===== src/rtl/mem_arbiter_if.sv =====
// Bus bundle joining the fetch requester, the data requester and the single
// RAM port to the memory arbiter. The arbiter takes the master view because
// it drives the RAM port and the per-requester wait/load returns; the
// environment (pipeline plus RAM) takes the slave view.
interface mem_arbiter_if;
  // Instruction-fetch requester
  logic        iREN;
  logic [31:0] iaddr;
  logic        iwait;
  logic [31:0] iload;

  // Data-memory requester
  logic        dREN;
  logic        dWEN;
  logic [31:0] daddr;
  logic [31:0] dstore;
  logic        dwait;
  logic [31:0] dload;

  // RAM port
  logic        ramREN;
  logic        ramWEN;
  logic [31:0] ramaddr;
  logic [31:0] ramstore;
  logic [31:0] ramload;
  logic [1:0]  ramstate;

  // Sticky error flag
  logic        mem_err;

  modport master (
    input  iREN, iaddr, dREN, dWEN, daddr, dstore, ramload, ramstate,
    output iwait, iload, dwait, dload, ramREN, ramWEN, ramaddr, ramstore, mem_err
  );

  modport slave (
    output iREN, iaddr, dREN, dWEN, daddr, dstore, ramload, ramstate,
    input  iwait, iload, dwait, dload, ramREN, ramWEN, ramaddr, ramstore, mem_err
  );
endinterface


===== src/rtl/mem_arbiter.sv =====
// Memory arbiter: shares one RAM port between instruction fetch and data
// access. Data normally wins; a streak counter forces a pending fetch through
// after MAX_DSTREAK data completions. A watchdog converts RAM errors and hung
// transactions into a completion carrying ERR_WORD and sets a sticky mem_err.
// One IDLE cycle separates every transaction, and all bus outputs are decoded
// combinationally from the registered state and the live inputs.
module mem_arbiter #(
  parameter int unsigned MAX_DSTREAK = 4,
  parameter int unsigned TIMEOUT     = 255,
  parameter logic [31:0] ERR_WORD    = 32'hBAD1BAD1
) (
  input logic           CLK,
  input logic           nRST,
  mem_arbiter_if.master bus
);

  localparam int unsigned SW = $clog2(MAX_DSTREAK + 1);
  localparam int unsigned TW = $clog2(TIMEOUT + 1);
  localparam logic [SW-1:0] STREAK_MAX = SW'(MAX_DSTREAK);
  localparam logic [TW-1:0] TCOUNT_MAX = TW'(TIMEOUT);
  localparam logic [1:0] RAM_ACCESS = 2'd2;
  localparam logic [1:0] RAM_ERROR  = 2'd3;

  typedef enum logic [1:0] {
    IDLE  = 2'd0,
    ISERV = 2'd1,
    DSERV = 2'd2
  } state_t;

  state_t        state;
  logic [SW-1:0] dstreak;
  logic [TW-1:0] tcount;
  logic          mem_err_q;

  logic d_req;
  logic live;
  logic access;
  logic abort;
  logic done;

  // Work out whether the granted requester is still asking and how this cycle ends for it.
  always_comb begin
    d_req  = bus.dREN | bus.dWEN;
    live   = 1'b0;
    if (state == ISERV) begin
      live = bus.iREN;
    end else if (state == DSERV) begin
      live = d_req;
    end
    access = (bus.ramstate == RAM_ACCESS);
    abort  = live & ~access & ((bus.ramstate == RAM_ERROR) | (tcount == TCOUNT_MAX));
    done   = (live & access) | abort;
  end

  // Drive the RAM port and the requester returns from the current grant.
  always_comb begin
    bus.ramREN   = 1'b0;
    bus.ramWEN   = 1'b0;
    bus.ramaddr  = 32'd0;
    bus.ramstore = 32'd0;
    bus.iwait    = 1'b1;
    bus.dwait    = 1'b1;
    bus.iload    = 32'd0;
    bus.dload    = 32'd0;
    bus.mem_err  = mem_err_q;
    case (state)
      ISERV: begin
        bus.ramaddr = bus.iaddr;
        bus.ramREN  = bus.iREN;
        if (done) begin
          bus.iwait = 1'b0;
          bus.iload = abort ? ERR_WORD : bus.ramload;
        end
      end
      DSERV: begin
        bus.ramaddr  = bus.daddr;
        bus.ramstore = bus.dstore;
        bus.ramWEN   = bus.dWEN;
        bus.ramREN   = bus.dREN & ~bus.dWEN;
        if (done) begin
          bus.dwait = 1'b0;
          bus.dload = abort ? ERR_WORD : bus.ramload;
        end
      end
      default: begin
      end
    endcase
  end

  // Grant sequencing, starvation streak, watchdog count and sticky error flag.
  always_ff @(posedge CLK or negedge nRST) begin
    if (!nRST) begin
      state     <= IDLE;
      dstreak   <= '0;
      tcount    <= '0;
      mem_err_q <= 1'b0;
    end else begin
      case (state)
        IDLE: begin
          tcount <= '0;
          if (d_req && bus.iREN && (dstreak == STREAK_MAX)) begin
            state <= ISERV;
          end else if (d_req) begin
            state <= DSERV;
          end else if (bus.iREN) begin
            state <= ISERV;
          end
        end
        ISERV: begin
          if (!live) begin
            state <= IDLE;
          end else if (done) begin
            state   <= IDLE;
            dstreak <= '0;
            if (abort) mem_err_q <= 1'b1;
          end else begin
            tcount <= tcount + TW'(1);
          end
        end
        DSERV: begin
          if (!live) begin
            state <= IDLE;
          end else if (done) begin
            state <= IDLE;
            if (bus.iREN && (dstreak != STREAK_MAX)) dstreak <= dstreak + SW'(1);
            if (abort) mem_err_q <= 1'b1;
          end else begin
            tcount <= tcount + TW'(1);
          end
        end
        default: begin
          state <= IDLE;
        end
      endcase
    end
  end

endmodule


===== src/flat_wrapper.sv =====
// flat-port wrapper written by rule: the top's interface ports become plain ports
module mem_arbiter_flat 
#(
  parameter int unsigned MAX_DSTREAK = 4,
  parameter int unsigned TIMEOUT     = 255,
  parameter logic [31:0] ERR_WORD    = 32'hBAD1BAD1
)
  (CLK, nRST, bus_iREN, bus_iaddr, bus_dREN, bus_dWEN, bus_daddr, bus_dstore, bus_ramload, bus_ramstate, bus_iwait, bus_iload, bus_dwait, bus_dload, bus_ramREN, bus_ramWEN, bus_ramaddr, bus_ramstore, bus_mem_err);
  mem_arbiter_if bus_i ();
  input logic CLK;
  input logic nRST;
  input wire logic [$bits(bus_i.iREN)-1:0] bus_iREN;
  input wire logic [$bits(bus_i.iaddr)-1:0] bus_iaddr;
  input wire logic [$bits(bus_i.dREN)-1:0] bus_dREN;
  input wire logic [$bits(bus_i.dWEN)-1:0] bus_dWEN;
  input wire logic [$bits(bus_i.daddr)-1:0] bus_daddr;
  input wire logic [$bits(bus_i.dstore)-1:0] bus_dstore;
  input wire logic [$bits(bus_i.ramload)-1:0] bus_ramload;
  input wire logic [$bits(bus_i.ramstate)-1:0] bus_ramstate;
  output wire logic [$bits(bus_i.iwait)-1:0] bus_iwait;
  output wire logic [$bits(bus_i.iload)-1:0] bus_iload;
  output wire logic [$bits(bus_i.dwait)-1:0] bus_dwait;
  output wire logic [$bits(bus_i.dload)-1:0] bus_dload;
  output wire logic [$bits(bus_i.ramREN)-1:0] bus_ramREN;
  output wire logic [$bits(bus_i.ramWEN)-1:0] bus_ramWEN;
  output wire logic [$bits(bus_i.ramaddr)-1:0] bus_ramaddr;
  output wire logic [$bits(bus_i.ramstore)-1:0] bus_ramstore;
  output wire logic [$bits(bus_i.mem_err)-1:0] bus_mem_err;
  assign bus_i.iREN = bus_iREN;
  assign bus_i.iaddr = bus_iaddr;
  assign bus_i.dREN = bus_dREN;
  assign bus_i.dWEN = bus_dWEN;
  assign bus_i.daddr = bus_daddr;
  assign bus_i.dstore = bus_dstore;
  assign bus_i.ramload = bus_ramload;
  assign bus_i.ramstate = bus_ramstate;
  assign bus_iwait = bus_i.iwait;
  assign bus_iload = bus_i.iload;
  assign bus_dwait = bus_i.dwait;
  assign bus_dload = bus_i.dload;
  assign bus_ramREN = bus_i.ramREN;
  assign bus_ramWEN = bus_i.ramWEN;
  assign bus_ramaddr = bus_i.ramaddr;
  assign bus_ramstore = bus_i.ramstore;
  assign bus_mem_err = bus_i.mem_err;
  mem_arbiter #(.MAX_DSTREAK(MAX_DSTREAK), .TIMEOUT(TIMEOUT), .ERR_WORD(ERR_WORD)) u_core (.CLK(CLK), .nRST(nRST), .bus(bus_i));
endmodule

===== config.mk =====
export PLATFORM = asap7
export DESIGN_NAME = mem_arbiter_flat
export DESIGN_NICKNAME = d
export VERILOG_FILES = /design/src/rtl/mem_arbiter_if.sv /design/src/rtl/mem_arbiter.sv /design/src/flat_wrapper.sv
export SDC_FILE = /design/constraint.sdc
export NUM_CORES = 1
export LEC_CHECK = 0
export ABC_CLOCK_PERIOD_IN_PS = 1140
export BUFFER_PORTS_ARGS = -buffer_cell BUFx2_ASAP7_75t_R
export CAP_MARGIN = 20
export CORE_MARGIN = 2
export CORE_UTILIZATION = 39
export CORNER = WC
export DETAILED_ROUTE_END_ITERATION = 8
export PLACE_DENSITY = 0.95
export RECOVER_POWER = 25
export SLEW_MARGIN = 10
export SYNTH_ARGS = -nofsm -noshare
export SYNTH_HDL_FRONTEND = slang
export SYNTH_SLANG_ARGS = --single-unit
export TNS_END_PERCENT = 5

===== constraint.sdc =====
# times in ps, capacitances in fF
create_clock -name CLK -period 1140 [get_ports CLK]
set_clock_uncertainty 10 [all_clocks]
set_input_delay 171 -clock CLK [delete_from_list [all_inputs] [get_ports CLK]]
set_output_delay 171 -clock CLK [all_outputs]
set_load 2 [all_outputs]

## Yosys cells after proc, flatten, opt, wreduce, memory -nomap -nowiden

Cells that the tools add are included.

- Output and inout bits: 133
- Input port bits: 135
- Register bits: 14

- Bitwise logic cells: 9
- $add $sub $neg: 2
- Equality and inequality tests: 16
- Muxes and demuxes: 28
- Reduce and logical (&&, ||, !) cells: 11

Operator list:

| cell | count |
|---|---|
| 32-bit 2-to-1 mux | 5 |
| 32-bit case mux with 2 select lines | 1 |
| 8-bit 2-to-1 mux | 2 |
| 8-bit case mux with 2 select lines | 1 |
| 3-bit 2-to-1 mux | 5 |
| 2-bit 2-to-1 mux | 5 |
| 2-bit by 1-bit inequality test with 1-bit output (second input constant) | 5 |
| 8-bit by 1-bit adder with 8-bit output (second input constant) | 1 |
| 8-bit == test (second input constant) | 1 |
| 2-bit == test (second input constant) | 3 |
| 1-bit 2-to-1 mux | 6 |
| 3-bit inequality test (second input constant) | 2 |
| 3-bit case mux with 2 select lines | 1 |
| 6-bit AND reduction | 1 |
| 1-bit AND | 4 |
| 2-bit inequality test (second input constant) | 2 |
| 4-bit by 2-bit inequality test with 1-bit output (second input constant) | 1 |
| 2-bit case mux with 2 select lines | 1 |
| 4-bit AND reduction | 1 |
| 2-bit nonzero test | 2 |
| 3-bit by 1-bit adder with 3-bit output (second input constant) | 1 |
| 3-bit == test (second input constant) | 1 |
| 1-bit logical AND | 3 |
| 1-bit OR | 3 |
| 7 further kinds | 8 |

## Depth between registers and ports, before layout

Gate-level depths: netlist of the first run.

- Depth after elaboration: 9
- Gate-level depth with buffers: 7
- Mapped depth without buffers: 5

## Worst setup path before layout of the first run

OpenSTA, ideal clock, no wires.

- Path kind: in2out
- From: in bus_dREN
- To: out bus_dload[18]
- Required time: 959.0 ps
- Cell stages on the path: 7
- Setup slack: 511.5 ps
- Arrival time: 447.5 ps
- Path through: OR2x2 AND3x1 NOR2x1 AO21x1 BUFx3 BUFx3 AND3x4

- Cells in the longest elaborated chain, start to end: 8
- Elaborated cells on any way between the ends: 10
- Classes of those cells: mux (5); bitwise (5)

Ends and longest elaborated chain:

| what | line | RTL |
|---|---|---|
| start, declared | flat_wrapper.sv:14 | `input wire logic [$bits(bus_i.dREN)-1:0] bus_dREN;` |
| 1-bit OR (*) | mem_arbiter.sv:43 | `d_req = bus.dREN \| bus.dWEN;` |
| 1-bit 2-to-1 mux (*) | mem_arbiter.sv:47 | `end else if (state == DSERV) begin` |
| 1-bit 2-to-1 mux (*) | mem_arbiter.sv:45 | `if (state == ISERV) begin` |
| 1-bit AND (2 in a row) | mem_arbiter.sv:51 | `abort = live & ~access & ((bus.ramstate == RAM_ERROR) \| (tcount == TCOUNT_MAX));` |
| 32-bit 2-to-1 mux / 1-bit OR (equally long branches) | mem_arbiter.sv:82, mem_arbiter.sv:52 |  |
| 32-bit 2-to-1 mux (*) | mem_arbiter.sv:80 | `if (done) begin` |
| 32-bit 2-to-1 mux (*) | mem_arbiter.sv:66 | `case (state)` |
| end, declared | flat_wrapper.sv:23 | `output wire logic [$bits(bus_i.dload)-1:0] bus_dload;` |

Every way passes the cells marked *; elsewhere a longest branch is shown, timed or not.

## Final worst setup path of the first run

- From: reg u_core.state[0]
- To: out bus_dload[13]

- Cells in the longest elaborated chain, start to end: 8
- Elaborated cells on any way between the ends: 11
- Classes of those cells: eq/ne (2); mux (5); bitwise (4)

Ends and longest elaborated chain:

| what | line | RTL |
|---|---|---|
| start, declared | mem_arbiter.sv:30 | `state_t state;` |
| start signal, assigned | mem_arbiter.sv:93 | `state <= IDLE;` |
| start signal, assigned | mem_arbiter.sv:102 | `state <= ISERV;` |
| start signal, assigned | mem_arbiter.sv:104 | `state <= DSERV;` |
| 2-bit == test | mem_arbiter.sv:47, mem_arbiter.sv:66 |  |
| 1-bit 2-to-1 mux | mem_arbiter.sv:47 |  |
| 1-bit 2-to-1 mux | mem_arbiter.sv:45 |  |
| 1-bit AND (2 in a row) | mem_arbiter.sv:51 |  |
| 32-bit 2-to-1 mux / 1-bit OR (equally long branches) | mem_arbiter.sv:82, mem_arbiter.sv:52 |  |
| 32-bit 2-to-1 mux | mem_arbiter.sv:80 |  |
| 32-bit 2-to-1 mux (*) | mem_arbiter.sv:66 |  |

Marked as above.

==> results of run 1 <==
where the power goes:
group / switching (mW) / total (mW) / internal, mW
logic: 0.0519 / 0.0971 / 0.0445
registers: 0.00273 / 0.0139 / 0.0112
clock network: 0.00375 / 0.00815 / 0.00440
total: 0.0584 / 0.119 / 0.0601
worst min-delay path by stage:
stage / to / slack [ps]
2_1_floorplan: u_core.tcount[7]$_DFFE_PN0P_ / 75
3_3_place_gp: u_core.tcount[7]$_DFFE_PN0P_ / 80
3_5_place_dp: u_core.tcount[7]$_DFFE_PN0P_ / 81
4_1_cts: u_core.tcount[7]$_DFFE_PN0P_ / 80
5_1_grt: u_core.tcount[7]$_DFFE_PN0P_ / 85
6_report: u_core.tcount[7]$_DFFE_PN0P_ / 80
kinds of logic (layout without fill, tap and decap cells):
group | count (synthesis) | count (layout)
flops | 14 | 14
other cells | 1 | 14
buf+inv | 46 | 290
compound gates | 97 | 97
xor+xnor | 1 | 1
simple gates | 94 | 94
cells in the mapped netlist:
master	count	area, um2
OA22x2	1	0.146
AO22x1	32	4.20
OR3x1	5	0.437
INVx1	14	0.612
AO21x1	5	0.437
AOI211x1	1	0.175
AND2x2	4	0.350
AND3x1	46	4.02
OR4x1	2	0.204
DFFASRHQNx1	14	5.31
NAND2x1	3	0.262
AND5x1	1	0.117
OR2x2	3	0.262
NOR2x1	4	0.350
AO32x1	3	0.350
AND2x4	2	0.292
XNOR2x2	1	0.160
OR4x2	1	0.117
BUFx3	6	0.525
BUFx6f	2	0.292
TIEHIx1	1	0.0437
OA21x2	41	4.18
AOI21x1	2	0.233
BUFx12f	4	1.05
AND3x4	1	0.204
AND4x1	1	0.102
AND3x2	21	2.14
BUFx2	20	1.46
OAI21x1	8	0.933
OA211x2	4	0.467
worst max-delay path: cells and delay by family, from the launching register on:
family          cells  cell delay, ps
compound gates      2             157
buf+inv             3             242
flops               1             109
simple gates        2             136
through the flow:
stage	area (um2)	instances	worst slack (ps)
floorplan	30.0	266	512
global placement	48.2	566	342
detailed placement	48.2	566	320
CTS	48.6	570	241
global route	48.9	572	206
finish	48.9	572	241
state kept, by name, indices dropped and copies added, names as in the netlist:
name,cells
u_core.tcount,8
u_core.bus.mem_err,1
u_core.state,2
u_core.dstreak,3
area by class of cell:
class | count | area [um2]
flip-flops and latches | 14 | 5.31
well taps | 62 | 1.81
fillers | 375 | 23.0
multi-input cells | 192 | 20.1
clock buffers | 4 | 0.394
inverters | 14 | 0.612
tie cells | 14 | 0.612
repair buffers | 272 | 20.0
metal layers:
metal	track usage (%)	vias to the layer above	routed length (um)
M6	0.151	0	2
M2	17.0	1858	406
M3	16.7	423	547
M5	7.78	4	208
M4	11.7	150	354
M1	-	1436	-
M7	0	-	0
==> metrics.md, run 1 <==
| Metric | Value |
|---|---|
| Status | complete, no violations |
| Fmax | 1.11 GHz |
| Post-synthesis sequential area ratio | 18.0% |
| Total GRT Usage | 10.5% |
| Post-CTS Setup Bufs | 0 |
| Gpl congestion | 0.578 |
| Max-slew violation count | 0 |
| CP arrival | 718 ps |
| Vias in the first global route | 3453 |
| Worst stage delay on the critical path | 113 ps |
| Worst setup SP type | flop |
| Setup violations, final | 0 |
| Hold_sp | u_core.tcount[7]$_DFFE_PN0P_ |
| Skew-Pair Late Insertion Delay | 64 ps |
| R2R Path Start | u_core.state[0]$_DFFE_PN0P_ |
| R2R Path End | u_core.bus.mem_err$_DFFE_PN0P_ |
| Hold depth | 1 |
| CP Data Required Time | 959 ps |
| Slowest cell on crit path | BUFx2 |
| Largest net degree at the start of global routing | 39 |
| Clk buf depth | 2 |
| Min-delay worst type | flop to flop |
| Period utilisation layout | 78.8% |
| Number of synthesis warnings | 1 |
| Min Tclk post-route | 899 ps |
| Adder-Cell Fraction of Synth Area | 0% |
| Synth Instances | 253 |
| Layout Nets | 646 |
| Core Util, Final | 68.0% |
| Detailed router's first-iteration violation count | 69 |
| Die Footprint | 161 um2 |
| Setup TNS | 0 ps |
| Root Buffer | BUFx2 |
| Syn Std Cell Area | 29.4 um2 |
| Combinational family with the most area after synthesis | compound AO/OA/AOI/OAI gates |
| Worst VDD drop | 0.883 mV |
| WL/cell | 2.66 um |
| Kind of critical path | flop to primary output |
| CTS tree | built |
| H-tree Lvls | 1 |
| CP startpoint | u_core.state[0]$_DFFE_PN0P_ |
| DRT Wirelength | 1520 um |
| DR vias | 3871 |
| Via density | 6.77 |
| Post-CTS Hold Buffers | 0 |
| R2r setup slk | 582 ps |
| Most common cell after layout, fill and taps aside | BUFx2 |
| Core area | 71.9 um2 |
| CP endpoint kind | primary output |
| Die Wd | 12.7 um |
| Chip height | 12.7 um |
| Initial Utilization | 41.0% |
| Hpwl dp | 1340 um |
| IO Pins | 268 |
| Clock Sink Count | 14 |
| Avg Inst Size Synth | 0.116 um2 |
| Yosys reg bits | 14 |
| Worst slew margin | 33.6% |
| Clock-pin transition on the worst setup and hold timing paths | 40 ps |
| Most frequent CP cell | BUFx2 |
| Cts bufs inserted | 3 |
| Simple-gate portion of the synthesized area | 30.1% |
| Crit path cell chain | BUFx2, AND3x1, NOR2x1, AOI21x1, BUFx2, OA21x2, BUFx2 |
| 1st-pass router iterations | 3 |
| Final hold vios | 0 |
| RSZ-0062 raised after global routing | false |
| Pwr Density | 2440 mW/mm2 |
| Worst slew pin tran | 213 ps |
| Static leakage | 707 nW |
| DRC violations left | 0 |
| Area grow syn2layout | 66.0% |
| Detail Route Antenna Nets | 0 |
| Compound-gate portion of the synthesized area | 37.8% |
| Xor and xnor area share after synthesis | 0.545% |
| Distinct cells, synth | 30 |
| Number of max-cap violations | 0 |
| Worst Path Max Fanout | 38 |
| Most frequent cells in the layout | BUFx2, AND3x1, OA21x2 |
| Share of cells above drive strength 1 | 69.6% |
| Ant. Diodes | 0 |
| Hold Worst Slack | 79.5 ps |
| Total power | 0.119 mW |
| Critical Path Sink | bus_dload[13] |
| Row count | 31 |
| Reg2reg path depth | 5 |
| Post-CTS sizing | 0 |
| Gr ovfl total | 0 |
| Input/output buffers | 267 |
| First-pass GRT wire length | 2130 um |
Power figures use the tool's default switching activity.
==> run 2, diff against run 1 <==
ABC_CLOCK_PERIOD_IN_PS = 900   (was 1140)
CORE_UTILIZATION = 37   (was 39)
PLACE_DENSITY = 0.92   (was 0.95)
clock period = 900 ps   (was 1140 ps; I/O delays follow)
==> metrics.md, run 2 (synthesized netlist as in run 1, its figures left out) <==
| Metric | Value |
|---|---|
| Status | complete, no violations (unchanged) |
| Via density | 6.67 (was 6.77) |
| First-pass GRT wire length | 2090 um (was 2130 um) |
| Fillcell total | 421 (was 375) |
| Pwr Density | 3080 mW/mm2 (was 2440 mW/mm2) |
| Max-slew violation count | 0 (unchanged) |
| H-tree Lvls | 1 (unchanged) |
| Detailed router's first-iteration violation count | 86 (was 69) |
| Total GRT Usage | 10.0% (was 10.5%) |
| Vias in the first global route | 3454 (was 3453) |
| Post-CTS Setup Bufs | 0 (unchanged) |
| Worst Path Max Fanout | 38 (unchanged) |
| M4 Wirelength | 349 um (was 354 um) |
| Largest regs | u_core.tcount x8, u_core.dstreak x3, u_core.state x2 (unchanged) |
| Min-delay worst type | input port to async pin (was flop to flop) |
| Total power | 0.150 mW (was 0.119 mW) |
| Setup TNS | 0 ps (unchanged) |
| Area grow syn2layout | 65.1% (was 66.0%) |
| Placed Cells | 568 (was 566) |
| Period utilisation layout | 85.8% |
| DRT Wirelength | 1520 um (about the same) |
| Static leakage | 701 nW (was 707 nW) |
| Most common cell after layout, fill and taps aside | BUFx2 (unchanged) |
| Min Tclk post-route | 772 ps |
| Die Footprint | 167 um2 (was 161 um2) |
| WL/cell | 2.66 um (about the same) |
| Chip height | 12.9 um (was 12.7 um) |
| Number of max-cap violations | 0 (unchanged) |
| Final hold vios | 0 (unchanged) |
| Input/output buffers | 267 (unchanged) |
| Worst slew margin | 13.1% (was 33.6%) |
| Post-CTS Hold Buffers | 0 (unchanged) |
| Die Wd | 12.9 um (was 12.7 um) |
| Ant. Diodes | 0 (unchanged) |
| Kind of critical path | flop to primary output (unchanged) |
| Worst slew pin tran | 278 ps (was 213 ps) |
| 1st-pass router iterations | 4 (was 3) |
| Largest register FFs | 8 (unchanged) |
| Core area | 76.5 um2 (was 71.9 um2) |
| DRC violations left | 0 (unchanged) |
| Worst VDD drop | 0.989 mV (was 0.883 mV) |
| Wl on M2 | 408 um (was 406 um) |
| DR vias | 3816 (was 3871) |
| Clock Sink Count | 14 (unchanged) |
| M3 wire len | 556 um (was 547 um) |
| Largest net degree at the start of global routing | 40 (was 39) |
| Layout Nets | 644 (was 646) |
| Initial Utilization | 38.5% (was 41.0%) |
| Reg with most FFs | u_core.tcount (unchanged) |
| CP endpoint kind | primary output (unchanged) |
| Gr ovfl total | 0 (unchanged) |
| Worst setup SP type | flop (unchanged) |
| CTS tree | built (unchanged) |
| Fmax | 1.29 GHz |
| Hold Worst Slack | 62.1 ps (was 79.5 ps) |
| Clk buf depth | 2 (unchanged) |
| CP arrival | 627 ps (was 718 ps) |
| Sequential cell area | 5.31 um2 (unchanged) |
| Gpl congestion | 0.614 (was 0.578) |
| Setup violations, final | 0 (unchanged) |
| Share of cells above drive strength 1 | 69.3% (was 69.6%) |
| Core Util, Final | 63.5% (was 68.0%) |
| Hpwl dp | 1350 um (was 1340 um) |
| Clock-pin transition on the worst setup and hold timing paths | 40 ps (about the same) |
| Cts bufs inserted | 3 (unchanged) |
| Multi-input combinational cell area | 20.1 um2 (about the same) |
| Root Buffer | BUFx2 (unchanged) |
| Non-Filler Instances | 572 (unchanged) |
| Row count | 32 (was 31) |
| Detail Route Antenna Nets | 0 (unchanged) |
| CP Data Required Time | 755 ps (was 959 ps) |
| IO Pins | 268 (unchanged) |
| Most frequent cells in the layout | BUFx2, AND3x1, OA21x2 (unchanged) |
| Skew-Pair Late Insertion Delay | 62 ps (was 64 ps) |
| RSZ-0062 raised after global routing | false (unchanged) |
| Post-CTS sizing | 0 (unchanged) |
## run 2: changes by cell type in the layout (fill, tap and decap cells not counted), sizes merged
cell	previous run	this run
BUF	276	274
## run 2: metal layers
metal | GRT usage [%] | vias to the layer above
M7 | 0 | -
M6 | 0 | 0
M5 | 6.64 | 2
M4 | 9.97 | 151
M3 | 16.3 | 421
M2 | 17.4 | 1810
M1 | - | 1432
## run 2: path summary, 6_finish.rpt
path                                         startpoint                        endpoint  slack [ps]  cells past startpoint
max reg2reg                 u_core.state[1]$_DFFE_PN0P_   u_core.dstreak[2]$_DFFE_PN0P_         379                      6
min in group CLK           u_core.tcount[7]$_DFFE_PN0P_    u_core.tcount[7]$_DFFE_PN0P_          81                      1
max                         u_core.state[1]$_DFFE_PN0P_                    bus_dload[5]         128                      6
max in group asynchronous                          nRST  u_core.bus.mem_err$_DFFE_PN0P_         787                      1
min reg2reg                u_core.tcount[7]$_DFFE_PN0P_    u_core.tcount[7]$_DFFE_PN0P_          81                      1
min                                                nRST   u_core.dstreak[0]$_DFFE_PN0P_          62                      1
## run 2: metrics by stage
step / instance area, um2 / setup WS, ps
after floorplan: 30.0 / 344
after global placement: 48.2 / 220
after detailed placement: 48.2 / 212
after CTS: 48.6 / 134
after global routing: 48.6 / 104
final: 48.6 / 128
## run 2: worst max-delay path: stages, from the launching register on
cell	delay (ps)
DFFASRHQNx1	123
INVx1	31
BUFx2	104
AND2x2	119
AND2x4	84
AND3x2	54
BUFx2	35
## run 2: layout make-up
cell class / instances / share of cell area [%]
Clock buffer: 4 / 0.810
Inverter: 14 / 1.26
Multi-Input combinational cell: 192 / 41.4
Sequential cell: 14 / 10.9
Tap cell: 64 / 3.84
Tie cell: 14 / 1.26
Timing Repair Buffer: 270 / 40.5
## run 2: power breakdown
part	switching, mW	leakage [nW]	internal (mW)	total, mW
Sequential	0.00332	28.4	0.0142	0.0175
Clock	0.00462	6.13	0.00558	0.0102
Combinational	0.0665	666	0.0548	0.122
Total	0.0744	701	0.0745	0.150
